This run uses the ASAP7 PDK with modified .lib files. The gates' delay, capacitance and power values were changed, so the results differ from those of the original ASAP7. The other PDK files (.lef, .gds, wire RC) are unchanged.

[config.mk]
export PLATFORM = asap7
export DESIGN_NAME = count_fifo_reader
export DESIGN_NICKNAME = d
export VERILOG_FILES = /design/src/rtl/count_fifo_reader.sv
export SDC_FILE = /design/constraint.sdc
export NUM_CORES = 1
export LEC_CHECK = 0
export BUFFER_PORTS_ARGS = -buffer_cell BUFx2_ASAP7_75t_R
export CAP_MARGIN = 0
export CORE_MARGIN = 1
export CORE_UTILIZATION = 50
export CORNER = TC
export CTS_CLUSTER_SIZE = 14
export DETAILED_ROUTE_END_ITERATION = 8
export GPL_TIMING_DRIVEN = 1
export MAX_ROUTING_LAYER = M5
export PLACE_DENSITY_LB_ADDON = 0.1
export SYNTH_ARGS = -nofsm -noshare
export SYNTH_HDL_FRONTEND = slang
export SYNTH_SLANG_ARGS = --single-unit
export TC_NLDM_LIB_FILES = /design/modified/asap7sc7p5t_AO_RVT_TT_nldm_211120.lib /design/modified/asap7sc7p5t_INVBUF_RVT_TT_nldm_220122.lib /design/modified/asap7sc7p5t_OA_RVT_TT_nldm_211120.lib /design/modified/asap7sc7p5t_SIMPLE_RVT_TT_nldm_211120.lib /design/modified/asap7sc7p5t_SEQ_RVT_TT_nldm_220123.lib
[constraint.sdc]
# times in ps, capacitances in fF
create_clock -name clk_12mhz -period 183 [get_ports clk_12mhz]
set_clock_uncertainty 15 [all_clocks]
set_input_delay 0 -clock clk_12mhz [delete_from_list [all_inputs] [get_ports clk_12mhz]]
set_output_delay 0 -clock clk_12mhz [all_outputs]
set_load 2 [all_outputs]
[src/rtl/count_fifo_reader.sv]
// Pops one 25-bit count word from a FIFO and serialises it as a 6-byte frame:
// sync, mode, count[23:16], count[15:8], count[7:0], XOR checksum.
module count_fifo_reader #(
    parameter logic [7:0] SYNC_BYTE = 8'hA5,
    parameter int         CNT_W     = 24
) (
    input  logic             clk_12mhz,
    input  logic             reset,
    input  logic             fifo_empty,
    output logic             fifo_rd_en,
    input  logic [CNT_W:0]   fifo_dout,
    output logic [7:0]       tx_data,
    output logic             tx_valid,
    input  logic             tx_ready,
    output logic             busy,
    output logic [15:0]      frame_cnt,
    output logic [1:0]       state_dbg
);

    // Handshake: a byte moves on a rising edge with tx_valid && tx_ready; tx_data
    // holds until then, and tx_ready is don't-care while tx_valid is low.
    typedef enum logic [1:0] {
        IDLE = 2'd0,
        WAIT = 2'd1,
        SEND = 2'd2
    } state_e;

    localparam logic [2:0] LAST_IDX = 3'd5;

    state_e         state_q, state_d;
    logic [2:0]     idx_q, idx_d;
    logic [CNT_W:0] shadow_q, shadow_d;
    logic [15:0]    frame_cnt_q, frame_cnt_d;

    logic [7:0]     mode_byte;
    logic [7:0]     checksum;
    logic [7:0]     frame_byte;

    assign mode_byte = {7'b0, shadow_q[CNT_W]};
    assign checksum  = mode_byte ^ shadow_q[23:16] ^ shadow_q[15:8] ^ shadow_q[7:0];

    always_comb begin
        frame_byte = 8'h00;
        case (idx_q)
            3'd0:    frame_byte = SYNC_BYTE;
            3'd1:    frame_byte = mode_byte;
            3'd2:    frame_byte = shadow_q[23:16];
            3'd3:    frame_byte = shadow_q[15:8];
            3'd4:    frame_byte = shadow_q[7:0];
            3'd5:    frame_byte = checksum;
            default: frame_byte = 8'h00;
        endcase
    end

    always_comb begin
        state_d     = state_q;
        idx_d       = idx_q;
        shadow_d    = shadow_q;
        frame_cnt_d = frame_cnt_q;
        fifo_rd_en  = 1'b0;
        tx_valid    = 1'b0;
        tx_data     = 8'h00;
        case (state_q)
            IDLE: begin
                // Reset gating keeps a pop from being lost while the FSM is cleared.
                if (!fifo_empty && !reset) begin
                    fifo_rd_en = 1'b1;
                    state_d    = WAIT;
                end
            end
            WAIT: begin
                shadow_d = fifo_dout;
                idx_d    = 3'd0;
                state_d  = SEND;
            end
            SEND: begin
                tx_valid = 1'b1;
                tx_data  = frame_byte;
                if (tx_ready) begin
                    if (idx_q == LAST_IDX) begin
                        idx_d       = 3'd0;
                        state_d     = IDLE;
                        frame_cnt_d = frame_cnt_q + 16'd1;
                    end else begin
                        idx_d = idx_q + 3'd1;
                    end
                end
            end
            default: state_d = IDLE;
        endcase
    end

    always_ff @(posedge clk_12mhz) begin
        if (reset) begin
            state_q     <= IDLE;
            idx_q       <= 3'd0;
            shadow_q    <= '0;
            frame_cnt_q <= 16'd0;
        end else begin
            state_q     <= state_d;
            idx_q       <= idx_d;
            shadow_q    <= shadow_d;
            frame_cnt_q <= frame_cnt_d;
        end
    end

    assign busy      = (state_q != IDLE);
    assign frame_cnt = frame_cnt_q;
    assign state_dbg = state_q;

endmodule
[asap7_excerpts/config.mk]
# From asap7/config.mk (excerpt)
# The design's config.mk overrides what is set with ?=.
export DONT_USE_CELLS          = *x1p*_ASAP7* *xp*_ASAP7*
export DONT_USE_CELLS          += SDF* ICG*
export IO_PLACER_H             ?= M4
export IO_PLACER_V             ?= M5
export MIN_ROUTING_LAYER       ?= M2
export MIN_CLK_ROUTING_LAYER   ?= M4
export MAX_ROUTING_LAYER       ?= M7
[asap7_excerpts/tech.lef]
# From asap7/lef/asap7_tech_1x_201209.lef (excerpt)
LAYER M1
  TYPE ROUTING ;
  DIRECTION VERTICAL ;
  PITCH 0.036 ;
  WIDTH 0.018 ;
END M1
LAYER M2
  TYPE ROUTING ;
  DIRECTION HORIZONTAL ;
  WIDTH 0.018 ;
  PITCH 0.045 0.036 ;
END M2
LAYER M3
  TYPE ROUTING ;
  DIRECTION VERTICAL ;
  PITCH 0.036 ;
  WIDTH 0.018 ;
END M3
LAYER M4
  TYPE ROUTING ;
  DIRECTION HORIZONTAL ;
  PITCH 0.048 ;
  WIDTH 0.024 ;
END M4
LAYER M5
  TYPE ROUTING ;
  DIRECTION VERTICAL ;
  PITCH 0.048 ;
  WIDTH 0.024 ;
END M5
LAYER M6
  TYPE ROUTING ;
  DIRECTION HORIZONTAL ;
  PITCH 0.064 ;
  WIDTH 0.032 ;
END M6
LAYER M7
  TYPE ROUTING ;
  DIRECTION VERTICAL ;
  PITCH 0.064 ;
  WIDTH 0.032 ;
  TYPE ROUTING ;
  DIRECTION VERTICAL ;
END M7
# From asap7/lef/asap7sc7p5t_28_R_1x_220121a.lef (excerpt)
SITE asap7sc7p5t
  CLASS CORE ;
  SIZE 0.054 BY 0.270 ;
END asap7sc7p5t
[asap7_excerpts/setRC.tcl]
# From asap7/setRC.tcl (excerpt)
# Resistance in kohm and capacitance in fF, per um of wire. Final timing uses extracted values instead.
set_layer_rc -layer M2 -resistance 4.62311E-02 -capacitance 1.84542E-01
set_layer_rc -layer M3 -resistance 3.63251E-02 -capacitance 1.53955E-01
set_layer_rc -layer M4 -resistance 2.03083E-02 -capacitance 1.89434E-01
set_layer_rc -layer M5 -resistance 1.93005E-02 -capacitance 1.71593E-01
set_layer_rc -layer M6 -resistance 1.18619E-02 -capacitance 1.76146E-01
set_layer_rc -layer M7 -resistance 1.25311E-02 -capacitance 1.47030E-01
set_wire_rc -signal -resistance 3.23151E-02 -capacitance 1.73323E-01
set_wire_rc -clock -resistance 5.13971E-02 -capacitance 1.44549E-01
[asap7_excerpts/modified/cells.lib]
/* modified .lib: these are not the original PDK's values */
/* Excerpt of the modified library that the flow read. Cells: for some kinds of gate, the type with
   the most total area after synthesis of run 1. Some cells of the worst setup path after layout of
   run 1 are included. Delay tables are given for some arcs of that path, cut to the rows and
   columns near its slews and loads. Further tables are examples, with their first few index points
   only. All files have the units and conditions of the first. Everything else is left out. */
/* /design/modified/asap7sc7p5t_AO_RVT_TT_nldm_211120.lib (modified) */
library (asap7sc7p5t_AO_RVT_TT_nldm_211120) {
  delay_model : table_lookup;
  capacitive_load_unit (1,ff);
  leakage_power_unit : "1pW";
  time_unit : "1ps";
  voltage_unit : "1V";
  nom_voltage : 0.7;
  lu_table_template (delay_template_7x7_x1) {
    variable_1 : input_net_transition;
    variable_2 : total_output_net_capacitance;
  }
  cell (AO21x1_ASAP7_75t_R) {
    area : 0.08748;
    leakage_power () {
      value : 66.7332;
    }
    pin (Y) {
      direction : output;
      function : "(A1 * A2) + (B)";
      timing () {
        related_pin : "A2";
        timing_sense : positive_unate;
        timing_type : combinational;
        cell_fall (delay_template_7x7_x1) {
          index_1 ("5, 10");
          index_2 ("0.72, 1.44, 2.88");
          values ( \
            "13.9855, 16.2177, 20.0879", \
            "15.0375, 17.2723, 21.0656" \
          );
        }
      }
    }
    pin (A1) {
      direction : input;
      capacitance : 0.700592;
      rise_capacitance : 0.700592;
      fall_capacitance : 0.689824;
    }
    pin (A2) {
      direction : input;
      capacitance : 0.718225;
      rise_capacitance : 0.718225;
      fall_capacitance : 0.717709;
    }
    pin (B) {
      direction : input;
      capacitance : 0.719129;
      rise_capacitance : 0.711283;
      fall_capacitance : 0.719129;
    }
  }
}
/* /design/modified/asap7sc7p5t_INVBUF_RVT_TT_nldm_220122.lib (modified) */
library (asap7sc7p5t_INVBUF_RVT_TT_nldm_211120) {
  lu_table_template (delay_template_7x7_x1) {
    variable_1 : input_net_transition;
    variable_2 : total_output_net_capacitance;
  }
  cell (BUFx12f_ASAP7_75t_R) {
    area : 0.26244;
    pin (Y) {
      direction : output;
      function : "A";
      timing () {
        related_pin : "A";
        timing_sense : positive_unate;
        timing_type : combinational;
        cell_fall (delay_template_7x7_x1) {
          index_1 ("20, 40, 80");
          index_2 ("5.76, 11.52");
          values ( \
            "20.7576, 23.0215", \
            "26.4852, 28.8239", \
            "34.3278, 36.8574" \
          );
        }
      }
    }
    pin (A) {
      direction : input;
      capacitance : 2.53031;
      rise_capacitance : 2.53031;
      fall_capacitance : 2.52872;
    }
  }
  cell (BUFx2_ASAP7_75t_R) {
    area : 0.0729;
    leakage_power () {
      value : 111.869;
    }
    pin (Y) {
      direction : output;
      function : "A";
    }
    pin (A) {
      direction : input;
      capacitance : 0.577021;
      rise_capacitance : 0.577021;
      fall_capacitance : 0.576968;
    }
  }
  cell (INVx1_ASAP7_75t_R) {
    area : 0.04374;
    leakage_power () {
      value : 28.6489;
    }
    pin (Y) {
      direction : output;
      function : "!A";
      timing () {
        related_pin : "A";
        timing_sense : negative_unate;
        timing_type : combinational;
        cell_rise (delay_template_7x7_x1) {
          index_1 ("5, 10");
          index_2 ("0.72, 1.44, 2.88");
          values ( \
            "4.90408, 6.98729, 11.0586", \
            "6.17655, 8.24729, 12.2922" \
          );
        }
      }
    }
    pin (A) {
      direction : input;
      capacitance : 0.799707;
      rise_capacitance : 0.799707;
      fall_capacitance : 0.799345;
    }
  }
}
/* /design/modified/asap7sc7p5t_OA_RVT_TT_nldm_211120.lib (modified) */
library (asap7sc7p5t_OA_RVT_TT_nldm_211120) {
  lu_table_template (delay_template_7x7_x1) {
    variable_1 : input_net_transition;
    variable_2 : total_output_net_capacitance;
  }
  power_lut_template (power_template_7x7_x1) {
    variable_1 : input_transition_time;
    variable_2 : total_output_net_capacitance;
  }
  cell (OA211x2_ASAP7_75t_R) {
    area : 0.11664;
    leakage_power () {
      value : 88.7298;
    }
    pin (Y) {
      direction : output;
      function : "(A1 * B * C) + (A2 * B * C)";
      internal_power () {
        related_pin : "C";
        when : "(!A1 * A2 * B)";
        rise_power (power_template_7x7_x1) {
          index_1 ("5, 10, 20");
          index_2 ("1.44, 2.88");
          values ( \
            "0.153259, 0.158293", \
            "0.151654, 0.156801", \
            "0.15051, 0.155263" \
          );
        }
      }
    }
    pin (A1) {
      direction : input;
      capacitance : 0.502735;
      rise_capacitance : 0.497617;
      fall_capacitance : 0.502735;
    }
    pin (A2) {
      direction : input;
      capacitance : 0.532415;
      rise_capacitance : 0.532151;
      fall_capacitance : 0.532415;
    }
    pin (B) {
      direction : input;
      capacitance : 0.405626;
      rise_capacitance : 0.405626;
      fall_capacitance : 0.399175;
    }
    pin (C) {
      direction : input;
      capacitance : 0.416588;
      rise_capacitance : 0.416588;
      fall_capacitance : 0.407732;
    }
  }
  cell (OA21x2_ASAP7_75t_R) {
    area : 0.10206;
    pin (Y) {
      direction : output;
      function : "(A1 * B) + (A2 * B)";
      timing () {
        related_pin : "A1";
        timing_sense : positive_unate;
        timing_type : combinational;
        cell_fall (delay_template_7x7_x1) {
          index_1 ("5, 10");
          index_2 ("1.44, 2.88, 5.76");
          values ( \
            "12.1681, 13.9463, 16.8716", \
            "12.8096, 14.5827, 17.5124" \
          );
        }
      }
    }
    pin (A1) {
      direction : input;
      capacitance : 0.571325;
      rise_capacitance : 0.563559;
      fall_capacitance : 0.571325;
    }
    pin (A2) {
      direction : input;
      capacitance : 0.602438;
      rise_capacitance : 0.601442;
      fall_capacitance : 0.602438;
    }
    pin (B) {
      direction : input;
      capacitance : 0.589834;
      rise_capacitance : 0.589834;
      fall_capacitance : 0.582064;
    }
  }
}
/* /design/modified/asap7sc7p5t_SIMPLE_RVT_TT_nldm_211120.lib (modified) */
library (asap7sc7p5t_SIMPLE_RVT_TT_nldm_211120) {
  lu_table_template (delay_template_7x7_x1) {
    variable_1 : input_net_transition;
    variable_2 : total_output_net_capacitance;
  }
  power_lut_template (power_template_7x7_x1) {
    variable_1 : input_transition_time;
    variable_2 : total_output_net_capacitance;
  }
  cell (AND3x1_ASAP7_75t_R) {
    area : 0.08748;
    leakage_power () {
      value : 59.4484;
    }
    pin (Y) {
      direction : output;
      function : "(A * B * C)";
      timing () {
        related_pin : "A";
        timing_sense : positive_unate;
        timing_type : combinational;
        cell_rise (delay_template_7x7_x1) {
          index_1 ("5, 10, 20");
          index_2 ("0.72, 1.44, 2.88");
          values ( \
            "12.7039, 14.8976, 18.6494", \
            "13.4554, 15.6766, 19.3853", \
            "15.1178, 17.2751, 21.0204" \
          );
        }
      }
    }
    pin (A) {
      direction : input;
      capacitance : 0.772579;
      rise_capacitance : 0.771724;
      fall_capacitance : 0.772579;
    }
    pin (B) {
      direction : input;
      capacitance : 0.72445;
      rise_capacitance : 0.72445;
      fall_capacitance : 0.708842;
    }
    pin (C) {
      direction : input;
      capacitance : 0.7235;
      rise_capacitance : 0.7235;
      fall_capacitance : 0.706453;
    }
  }
  cell (NAND2x1_ASAP7_75t_R) {
    area : 0.08748;
    leakage_power () {
      value : 61.1278;
    }
    pin (Y) {
      direction : output;
      function : "(!A) + (!B)";
      timing () {
        related_pin : "A";
        timing_sense : negative_unate;
        timing_type : combinational;
        cell_rise (delay_template_7x7_x1) {
          index_1 ("5, 10");
          index_2 ("0.72, 1.44, 2.88");
          values ( \
            "5.60363, 7.2043, 10.3263", \
            "6.52995, 8.18316, 11.2947" \
          );
        }
      }
      internal_power () {
        related_pin : "B";
        rise_power (power_template_7x7_x1) {
          index_1 ("5, 10, 20");
          index_2 ("0.72, 1.44");
          values ( \
            "0.155116, 0.161286", \
            "0.149014, 0.153848", \
            "0.142977, 0.146655" \
          );
        }
      }
    }
    pin (A) {
      direction : input;
      capacitance : 0.930772;
      rise_capacitance : 0.930772;
      fall_capacitance : 0.896733;
    }
    pin (B) {
      direction : input;
      capacitance : 0.930911;
      rise_capacitance : 0.929512;
      fall_capacitance : 0.930911;
    }
  }
  cell (NOR2x1_ASAP7_75t_R) {
    area : 0.08748;
    leakage_power () {
      value : 56.6233;
    }
    pin (Y) {
      direction : output;
      function : "(!A * !B)";
      timing () {
        related_pin : "A";
        timing_sense : negative_unate;
        timing_type : combinational;
        cell_rise (delay_template_7x7_x1) {
          index_1 ("5, 10, 20");
          index_2 ("0.72, 1.44, 2.88");
          values ( \
            "5.98252, 7.79102, 11.3538", \
            "6.95173, 8.77451, 12.3558", \
            "8.49057, 10.5189, 14.1194" \
          );
        }
      }
    }
    pin (A) {
      direction : input;
      capacitance : 0.951292;
      rise_capacitance : 0.915556;
      fall_capacitance : 0.951292;
    }
    pin (B) {
      direction : input;
      capacitance : 0.966321;
      rise_capacitance : 0.966321;
      fall_capacitance : 0.963974;
    }
  }
  cell (OR4x1_ASAP7_75t_R) {
    area : 0.10206;
    leakage_power () {
      value : 47.0783;
    }
    pin (Y) {
      direction : output;
      function : "(A) + (B) + (C) + (D)";
      timing () {
        related_pin : "A";
        timing_sense : positive_unate;
        timing_type : combinational;
        cell_rise (delay_template_7x7_x1) {
          index_1 ("5, 10, 20");
          index_2 ("0.72, 1.44");
          values ( \
            "7.42307, 9.10921", \
            "8.35527, 10.0334", \
            "9.95847, 11.6376" \
          );
        }
      }
    }
    pin (A) {
      direction : input;
      capacitance : 0.554443;
      rise_capacitance : 0.554443;
      fall_capacitance : 0.551023;
    }
    pin (B) {
      direction : input;
      capacitance : 0.513225;
      rise_capacitance : 0.503199;
      fall_capacitance : 0.513225;
    }
    pin (C) {
      direction : input;
      capacitance : 0.509433;
      rise_capacitance : 0.499437;
      fall_capacitance : 0.509433;
    }
    pin (D) {
      direction : input;
      capacitance : 0.527526;
      rise_capacitance : 0.515957;
      fall_capacitance : 0.527526;
    }
  }
  cell (XNOR2x2_ASAP7_75t_R) {
    area : 0.16038;
    leakage_power () {
      value : 120.634;
    }
    pin (Y) {
      direction : output;
      function : "(A * B) + (!A * !B)";
      timing () {
        related_pin : "A";
        timing_sense : positive_unate;
        timing_type : combinational;
        when : "B";
        cell_rise (delay_template_7x7_x1) {
          index_1 ("5, 10, 20");
          index_2 ("1.44, 2.88, 5.76");
          values ( \
            "15.194, 17.7582, 22.1617", \
            "15.9951, 18.559, 22.9634", \
            "17.5549, 20.1103, 24.4984" \
          );
        }
      }
    }
    pin (A) {
      direction : input;
      capacitance : 0.914296;
      rise_capacitance : 0.910289;
      fall_capacitance : 0.914296;
    }
    pin (B) {
      direction : input;
      capacitance : 0.883927;
      rise_capacitance : 0.883927;
      fall_capacitance : 0.785624;
    }
  }
}
/* /design/modified/asap7sc7p5t_SEQ_RVT_TT_nldm_220123.lib (modified) */
library (asap7sc7p5t_SEQ_RVT_TT_nldm_220123) {
  lu_table_template (delay_template_7x7) {
    variable_1 : input_net_transition;
    variable_2 : total_output_net_capacitance;
  }
  power_lut_template (passive_power_template_7x1) {
    variable_1 : input_transition_time;
  }
  cell (DFFHQNx1_ASAP7_75t_R) {
    area : 0.2916;
    leakage_power () {
      value : 101.084;
    }
    pin (QN) {
      direction : output;
      function : "IQN";
    }
    pin (CLK) {
      direction : input;
      capacitance : 0.498473;
      rise_capacitance : 0.49819;
      fall_capacitance : 0.498473;
      internal_power () {
        when : "(!D * !QN)";
        fall_power (passive_power_template_7x1) {
          index_1 ("5, 10, 20");
          values ( \
            "0.74025, 0.735822, 0.728213" \
          );
        }
      }
    }
    pin (D) {
      direction : input;
      capacitance : 0.586763;
      rise_capacitance : 0.586763;
      fall_capacitance : 0.583491;
    }
    ff (IQN,IQNN) {
      clocked_on : "CLK";
      next_state : "!D";
    }
  }
  cell (DFFHQNx2_ASAP7_75t_R) {
    area : 0.30618;
    pin (QN) {
      direction : output;
      function : "IQN";
      timing () {
        related_pin : "CLK";
        timing_sense : non_unate;
        timing_type : rising_edge;
        cell_fall (delay_template_7x7) {
          index_1 ("40, 80");
          index_2 ("5.76, 11.52");
          values ( \
            "50.6956, 59.0725", \
            "55.4636, 63.8432" \
          );
        }
      }
    }
    pin (CLK) {
      direction : input;
      capacitance : 0.498602;
      rise_capacitance : 0.498602;
      fall_capacitance : 0.498242;
    }
    pin (D) {
      direction : input;
      capacitance : 0.58698;
      rise_capacitance : 0.58698;
      fall_capacitance : 0.583668;
    }
    ff (IQN,IQNN) {
      clocked_on : "CLK";
      next_state : "!D";
    }
  }
}
Results with the modified .lib:
* The excerpt's cells in the synthesized netlist of run 1
Cells by type:
- DFFHQNx1 | number 46, area 13.414 µm²
- OA211x2 | number 36, area 4.199 µm²
- NAND2x1 | number 38, area 3.324 µm²
- XNOR2x2 | number 17, area 2.726 µm²
- INVx1 | number 31, area 1.356 µm²
- OR4x1 | number 13, area 1.327 µm²
- BUFx2 | number 18, area 1.312 µm²
- AND3x1 | number 13, area 1.137 µm²
- AO21x1 | number 11, area 0.962 µm²
- OA21x2 | number 4, area 0.408 µm²
- NOR2x1 | number 3, area 0.262 µm²
- other types (16) | number 61, area 6.561 µm²
- total | number 291, area 36.989 µm²

* Slew, load and delay along the final worst setup path of run 1
Extracted parasitics: loads include the wires, and delays are computed at the effective capacitance, not at the whole load.
Launch: path type flip-flop to output port, clock arrival at the launching flip-flop 54.2 ps
Arc by arc:
- DFFHQNx2 | timing arc CLK to QN, edges rise to fall, input wire delay 0.0 ps, slew at the input 40.9 ps, load 8.38 fF, arc delay 54.4 ps, arrival at the output 108.6 ps
- BUFx12f | timing arc A to Y, edges fall to fall, input wire delay 0.2 ps, slew at the input 31.4 ps, load 7.31 fF, arc delay 24.3 ps, arrival at the output 133.1 ps
- OA21x2 | timing arc A2 to Y, edges fall to fall, input wire delay 1.3 ps, slew at the input 11.0 ps, load 0.96 fF, arc delay 12.4 ps, arrival at the output 146.8 ps
- AO21x1 | timing arc B to Y, edges fall to fall, input wire delay 0.1 ps, slew at the input 4.9 ps, load 0.96 fF, arc delay 16.1 ps, arrival at the output 163.0 ps
- AO21x1 | timing arc A2 to Y, edges fall to fall, input wire delay 0.1 ps, slew at the input 8.5 ps, load 0.78 fF, arc delay 14.9 ps, arrival at the output 178.0 ps
- OA21x2 | timing arc A1 to Y, edges fall to fall, input wire delay 0.1 ps, slew at the input 7.6 ps, load 1.48 fF, arc delay 12.5 ps, arrival at the output 190.6 ps
- BUFx6f | timing arc A to Y, edges fall to fall, input wire delay 0.1 ps, slew at the input 5.9 ps, load 2.22 fF, arc delay 15.0 ps, arrival at the output 205.7 ps
End of the path: arrival time 205.9 ps, data required time 168.0 ps, path slack -37.9 ps

Results with the modified .lib:
==> metrics.md, run 1 <==
| Metric | Value |
|---|---|
| Run status | complete, but fails checks |
| Violated checks | setup timing |
| Fin worst setup slack | -37.9 ps |
| CP Class | reg -> out |
| Total of max-cap violations | 0 |
| Nets | 509 |
| Kind of path behind the tightest hold check | in -> reg |
| Main synth FF type | DFFHQNx1 |
| Placer Congestion | 0.576 |
| Via count of the first global-routing pass | 3221 |
| Total of flip-flops plus latches after synthesis | 46 |
| Clock tree sinks | 46 |
| Distinct cell type count of the synthesized netlist | 27 |
| Ant. Diodes | 0 |
| Leakage power figure | 37.4 nW |
| Maximum fanout count along the critical path | 7 |
| Post-route design area | 54.8 µm² |
| Worst slew margin | 0.816 |
| DIE AREA | 112 µm² |
| Max clock buf depth | 2 |
| GR Util M4 | 0.0261 |
| Top-level port count | 58 |
| Number of fill cells in the layout | 326 |
| Total core area | 71.4 µm² |
| Multi-input gate area | 20.7 µm² |
| Routed Wire Length | 948 µm |
| TritonCTS clock tree | done |
| Clk slew on worst S/H paths | 41 ps |
| Period Utilization, post-route | 1.21 |
| Post-route DRC | 0 |
| Count of input and output buffers | 57 |
| Overall routing resource usage | 0.132 |
| Post-route core utilization | 0.767 |
| Overall overflow remaining after global route | 0 |
| Die boundary width | 10.6 µm |
| Transition time of the tightest slew-check pin | 58.9 ps |
| Non-filler instance count after layout | 543 |
| Average cell area after synthesis | 0.127 µm² |
| Std cell rows | 31 |
| M2 track demand over resource in global routing | 0.219 |
| Post-layout minimum cycle time | 221 ps |
| Initial core utilization | 0.518 |
| Source-to-sink clock delay at the later pin of the worst-skew pair | 55 ps |
| Detailed placement HPWL | 517 µm |
| M3 global-route usage | 0.220 |
| Wire length per cell | 1.75 µm |
| Warnings, synthesis | 1 |
| Relative area change from synthesis to final layout | 48.2% |
| Net count after synthesis | 320 |
| Die Y | 10.6 µm |
| Cell Area, Placed | 43.1 µm² |
| Required @ worst endpoint | 168 ps |
| Number of placed instances with taps included | 408 |
| Post-DRT Antenna Nets | 0 |
| Arr. time, crit path | 206 ps |
| Highest-utilization routing layer at the global route stage | M3 |
| Clk Tree Root Cell | BUFx2 |
| Pwr/cell area | 13700 nW/µm² |
| First-pass iteration count of the detailed router | 4 |
| Setup repair after global routing missed its margin | yes |
| Synth async-reset ratio | 0 |
| Level count of the clock H-tree | 2 |
| First-pass GRT wire length | 1470 µm |
| Vias | 3541 |
| Max Freq | 4530 MHz |
| Count of final setup violators | 12 |
| Pin count of the biggest net entering global routing | 45 |
| Peak supply drop | 4.67 mV |
| Sum Neg Setup Slack | -301 ps |
| Final Slew Violations | 0 |
| CTS Buf Count | 5 |
| Kind of start point of the critical path | flop |
| Worst setup EP type | output port |
| Overall Power | 0.748 mW |
| Register area | 13.4 µm² |
| Hold violation total from the final report | 0 |
| Layout cell share with drive strength beyond 1 | 0.605 |
| Number of cells produced by synthesis | 291 |
| First-iteration detailed-routing DRC count | 77 |
| Vias per cell | 6.52 |
| Proportion of synthesized chip area in sequential cells | 0.363 |
| Summed instance area of the synthesized netlist | 37.0 µm² |
[cell type report]
| type | instances | area share |
|---|---|---|
| sequential | 46 | 0.245 |
| multi-input combinational | 193 | 0.377 |
| tap | 62 | 0.0330 |
| clock inverter | 1 | 0.00133 |
| clock buffer | 7 | 0.00931 |
| timing repair buffer | 202 | 0.307 |
| inverter | 32 | 0.0266 |
[placed cells by master, fill, tap and decap left out, types with 4 or more instances in the layout]
cell type  instances
BUFx2            164
DFFHQNx1          45
NAND2x1           37
OA211x2           36
INVx1             30
BUFx3             27
XNOR2x2           17
OR3x1             13
AND3x1            13
OR4x1             13
BUFx6f            13
AO21x1            11
OAI21x1            9
AND2x2             8
AO33x2             4
OA21x2             4
AND4x1             4
OR2x2              4
OR5x1              4
[final timing paths]
kind	from	to	slack, ps	cells after the start
worst max-delay path	idx_q[0]	tx_data[0]	-38	6
worst min-delay path	fifo_empty	state_dbg[0]	8	7
worst max register to register	idx_q[0]	frame_cnt[14]	-11	5
worst min register to register	frame_cnt[15]	frame_cnt[15]	23	2
[logic make-up after synthesis]
family,count (synthesis),synth area share
buffers and inverters,52,0.0816
AO/OA/AOI/OAI,71,0.221
XOR/XNOR,18,0.0780
AND/OR/NAND/NOR,104,0.257
flip-flops,46,0.363
[worst max-delay path, stage by stage, from the launching register on]
cell,delay [ps]
DFFHQNx2,54
BUFx12f,24
OA21x2,12
AO21x1,16
AO21x1,15
OA21x2,13
BUFx6f,15
[sequential cells by signal (all words and copies together) (netlist names)]
register   count
frame_cnt     16
idx_q          3
state_dbg      2
shadow_q      25
[power by group]
| group | switching [mW] | leakage, nW | internal [mW] |
|---|---|---|---|
| Combinational | 0.0725 | 32.4 | 0.107 |
| Sequential | 0.0160 | 4.51 | 0.406 |
| Clock | 0.103 | 0.435 | 0.0440 |
| Total | 0.191 | 37.4 | 0.557 |
[cell usage after synthesis (2+ instances only)]
| master | count | share of area |
|---|---|---|
| OAI21x1 | 9 | 0.028 |
| OR4x1 | 13 | 0.036 |
| XNOR2x2 | 17 | 0.074 |
| AO33x2 | 4 | 0.016 |
| OR3x1 | 14 | 0.033 |
| AO21x1 | 11 | 0.026 |
| AND4x1 | 4 | 0.011 |
| OAI22x1 | 3 | 0.012 |
| BUFx2 | 18 | 0.035 |
| OA211x2 | 36 | 0.11 |
| OR5x1 | 4 | 0.013 |
| NOR2x1 | 3 | 0.0071 |
| INVx1 | 31 | 0.037 |
| BUFx6f | 2 | 0.0079 |
| NAND2x1 | 38 | 0.090 |
| DFFHQNx1 | 46 | 0.36 |
| OA21x2 | 4 | 0.011 |
| AND3x1 | 13 | 0.031 |
| AND2x2 | 9 | 0.021 |
| AO32x1 | 2 | 0.0063 |
| OR2x2 | 4 | 0.0095 |
[routing by layer]
layer	part of all wire	routed length, µm
M2	0.37	348
M3	0.51	479
M4	0.097	92
M5	0.030	28
M6	0	0
M7	0	0
[stage by stage]
| stage | hold slack, ps | setup WS [ps] |
|---|---|---|
| finish | 7.99 | -37.9 |
| global route | 7.84 | -45.2 |
| CTS | -21.4 | -36.9 |
| detailed placement | 7.31 | 10.5 |
| global placement | 7.02 | 14.0 |
| floorplan | -8.36 | -1.43 |
[timing repair]
action | 4_1_cts | 5_1_grt
cloned | 1 | 1
pin swaps | 1 | 0
hold buffers | 101 | 10
hold endpoints to repair | 38 | 5
setup buffers | 11 | 3
endpoints found under the setup margin | 9 | 39
gates resized for setup | 34 | 10
Power figures use the tool's default switching activity.
==> run 2, diff against run 1 <==
--- a/config.mk
+++ b/config.mk
@@ -8,11 +8,11 @@
 export BUFFER_PORTS_ARGS = -buffer_cell BUFx2_ASAP7_75t_R
 export CAP_MARGIN = 0
 export CORE_MARGIN = 1
-export CORE_UTILIZATION = 50
+export CORE_UTILIZATION = 45
 export CORNER = TC
 export CTS_CLUSTER_SIZE = 14
 export DETAILED_ROUTE_END_ITERATION = 8
-export GPL_TIMING_DRIVEN = 1
+export GPL_TIMING_DRIVEN = 0
 export MAX_ROUTING_LAYER = M5
 export PLACE_DENSITY_LB_ADDON = 0.1
 export SYNTH_ARGS = -nofsm -noshare
==> constraint.sdc (replaced) <==
# times in ps, capacitances in fF
create_clock -name clk_12mhz -period 280 [get_ports clk_12mhz]
set_clock_uncertainty 15 [all_clocks]
set_input_delay 0 -clock clk_12mhz [delete_from_list [all_inputs] [get_ports clk_12mhz]]
set_output_delay 0 -clock clk_12mhz [all_outputs]
set_load 2 [all_outputs]
Results with the modified .lib:
==> run 2 against run 1 <==
Effect of this change: the run now ends clean; highest routed layer unchanged; wire length is 4.9% lower; via count down 5.6%; final cell count decreased by 1.7%; die area increased by 9.0%; register-to-register slack improved by 91 ps; worst hold slack got worse by 0.68 ps; sequential power fell by 35%; largest cell class unchanged.
==> metrics.md, run 2 (synthesis gave the netlist of run 1 again) <==
| Metric | Value |
|---|---|
| Cell with the largest stage delay on the worst path | BUFx2 |
| Count of final setup violators | 0 |
| CP Launch Point | idx_q[0] |
| Maximum fanout count along the critical path | 10 |
| Run status | complete, no violations |
| Setup repair after global routing missed its margin | no |
| Kind of path behind the tightest hold check | in -> reg |
| First-iteration detailed-routing DRC count | 83 |
| DIE AREA | 122 µm² |
| Hold violation total from the final report | 0 |
| Overall routing resource usage | 0.116 |
| Period Utilization, post-route | 0.864 |
| Layout cell share with drive strength beyond 1 | 0.585 |
| Vias | 3343 |
| Count of buffers added by post-CTS timing repair for setup | 0 |
| First-pass iteration count of the detailed router | 3 |
| Die boundary width | 11.1 µm |
| Clock tree sinks | 46 |
| Crit-path max cell delay | 45 ps |
| Most frequent cells in the layout | 193 x BUFx2, 46 x DFFHQNx1, 38 x NAND2x1 |
| Final Hold Slack | 7.31 ps |
| Post-DRT Antenna Nets | 0 |
| Psw | 0.121 mW |
| Max clock buf depth | 2 |
| Non-filler instance count after layout | 534 |
| Commonest non-fill, non-tap cell in the layout | BUFx2 |
| Number of placed instances with taps included | 413 |
| Arr. time, crit path | 227 ps |
| Total of max-cap violations | 0 |
| Cell Area, Placed | 43.0 µm² |
| Post-cts hold buffer count | 101 |
| Logic depth of the worst register-to-register path | 7 |
| Count of input and output buffers | 56 |
| Worst reg2reg setup slack | 79 ps |
| Die Y | 11.1 µm |
| M2 routed wirelength after detailed routing | 375 µm |
| Sum Neg Setup Slack | 0 ps |
| Required @ worst endpoint | 265 ps |
| End point of the critical path | tx_data[2] |
| Transition time of the tightest slew-check pin | 56.1 ps |
| Top-level port count | 58 |
| Final Slew Violations | 0 |
| Worst setup EP type | output port |
| Register ranked first by flip-flop count | shadow_q |
| Placer Congestion | 0.579 |
| Peak supply drop | 3.06 mV |
| DR WL M3 | 440 µm |
| Std cell rows | 33 |
| CP Class | reg -> out |
| Overall overflow remaining after global route | 0 |
| Initial core utilization | 0.460 |
| Detailed placement HPWL | 573 µm |
| End of the worst register-to-register path | frame_cnt[14] |
| M4 layer wire length in the routed design | 60 µm |
| Overall Power | 0.484 mW |
| Vias per cell | 6.26 |
| Post-cts repair resize count | 0 |
| Number of flip-flops in the largest register | 25 |
| Clk Tree Root Cell | BUFx2 |
| Post-route DRC | 0 |
| Combinational Power Share | 0.219 |
| Total core area | 80.4 µm² |
| Internal power of the cells | 0.363 mW |
| Nets | 496 |
| Worst slew margin | 0.825 |
| Routed Wire Length | 902 µm |
| Clk slew on worst S/H paths | 41 ps |
| Wire length per cell | 1.69 µm |
| Switching power as a share of total power | 0.250 |
| Max Freq | 4130 MHz |
| Launch point of the worst reg-to-reg path | state_dbg[0] |
| Number of cells on the critical path | 6 |
| Pin count of the biggest net entering global routing | 14 |
| Source-to-sink clock delay at the later pin of the worst-skew pair | 55 ps |
| Ordered cell list for the critical path | INVx1 -> BUFx2 -> OA211x2 -> OAI22x1 -> OA211x2 -> BUFx2 |
| Top delay family on crit path | buffers and inverters |
| Share of power burned in registers | 0.568 |
| Buffers and inverters on the worst path | 3 |
| Pwr/cell area | 9330 nW/µm² |
| Level count of the clock H-tree | 2 |
| Leakage power figure | 31.4 nW |
| Ant. Diodes | 0 |
| Post-layout minimum cycle time | 242 ps |
| First-pass GRT wire length | 1440 µm |
| Via count of the first global-routing pass | 3227 |
| TritonCTS clock tree | done |
| Post-route design area | 51.9 µm² |
| Relative area change from synthesis to final layout | 40.3% |
| Number of fill cells in the layout | 475 |
| Kind of start point of the critical path | flop |
| CTS Buf Count | 5 |
| Fraction of power consumed by the clock network | 0.213 |
==> run 2: cell count changes in the layout (fill, tap and decap cells not counted), moves of 2 or more <==
cell     previous run  this run
BUFx2             164       193
BUFx3              27         0
BUFx6f             13         2
INVx3               3         0
BUFx12f             2         0
INVx2               0         2
==> run 2: final cells by class <==
type / count / area, µm² / share of cell area
plain buffers: 20 / 1.60 / 0.0309
clock buffers: 7 / 0.612 / 0.0118
clock inverters: 1 / 0.0583 / 0.00112
inverters: 32 / 1.41 / 0.0272
multi-input cells: 193 / 20.6 / 0.396
flip-flops and latches: 46 / 13.4 / 0.258
well taps: 66 / 1.92 / 0.0371
repair buffers: 169 / 12.3 / 0.237
==> run 2: worst reg2reg max path: cells and delay by family (launching register included) <==
family	cells	stage delay, ps
and+or+nand+nor	3	77
buffers and inverters	3	52
DFF	1	38
AOI/OAI and AO/OA	1	11
==> run 2: power groups by stage <==
stage          clock network [mW]  registers (mW)  logic [mW]
4_1_cts                     0.103           0.275       0.102
3_5_place_dp                    0           0.287      0.0740
2_1_floorplan                   0           0.285      0.0572
3_3_place_gp                    0           0.286      0.0738
6_report                    0.103           0.275       0.106
5_1_grt                     0.110           0.276       0.111
==> run 2: layer usage <==
layer,vias up,GRT usage,part of all wire
M7,-,-,0
M6,0,-,0
M5,0,0.0212,0.029
M4,34,0.0237,0.067
M3,162,0.185,0.49
M2,1771,0.204,0.42
M1,1376,-,-
==> run 2: worst min path at each step <==
| stage | slack (ps) | endpoint | startpoint | cells after the start |
|---|---|---|---|---|
| floorplan | -8 | state_dbg[0] | fifo_empty | 2 |
| global placement | 7 | state_dbg[0] | fifo_empty | 3 |
| detailed placement | 7 | state_dbg[0] | fifo_empty | 3 |
| CTS | -5 | shadow_q[5] | fifo_dout[5] | 5 |
| global route | 6 | state_dbg[0] | fifo_empty | 7 |
| finish | 7 | state_dbg[0] | fifo_empty | 7 |
==> run 2: stage by stage <==
stage	util	worst slack, ps
4_1_cts	0.635	36.9
2_1_floorplan	-	93.9
3_3_place_gp	0.535	84.5
3_5_place_dp	0.535	85.2
6_report	0.646	38.1
5_1_grt	0.646	28.1
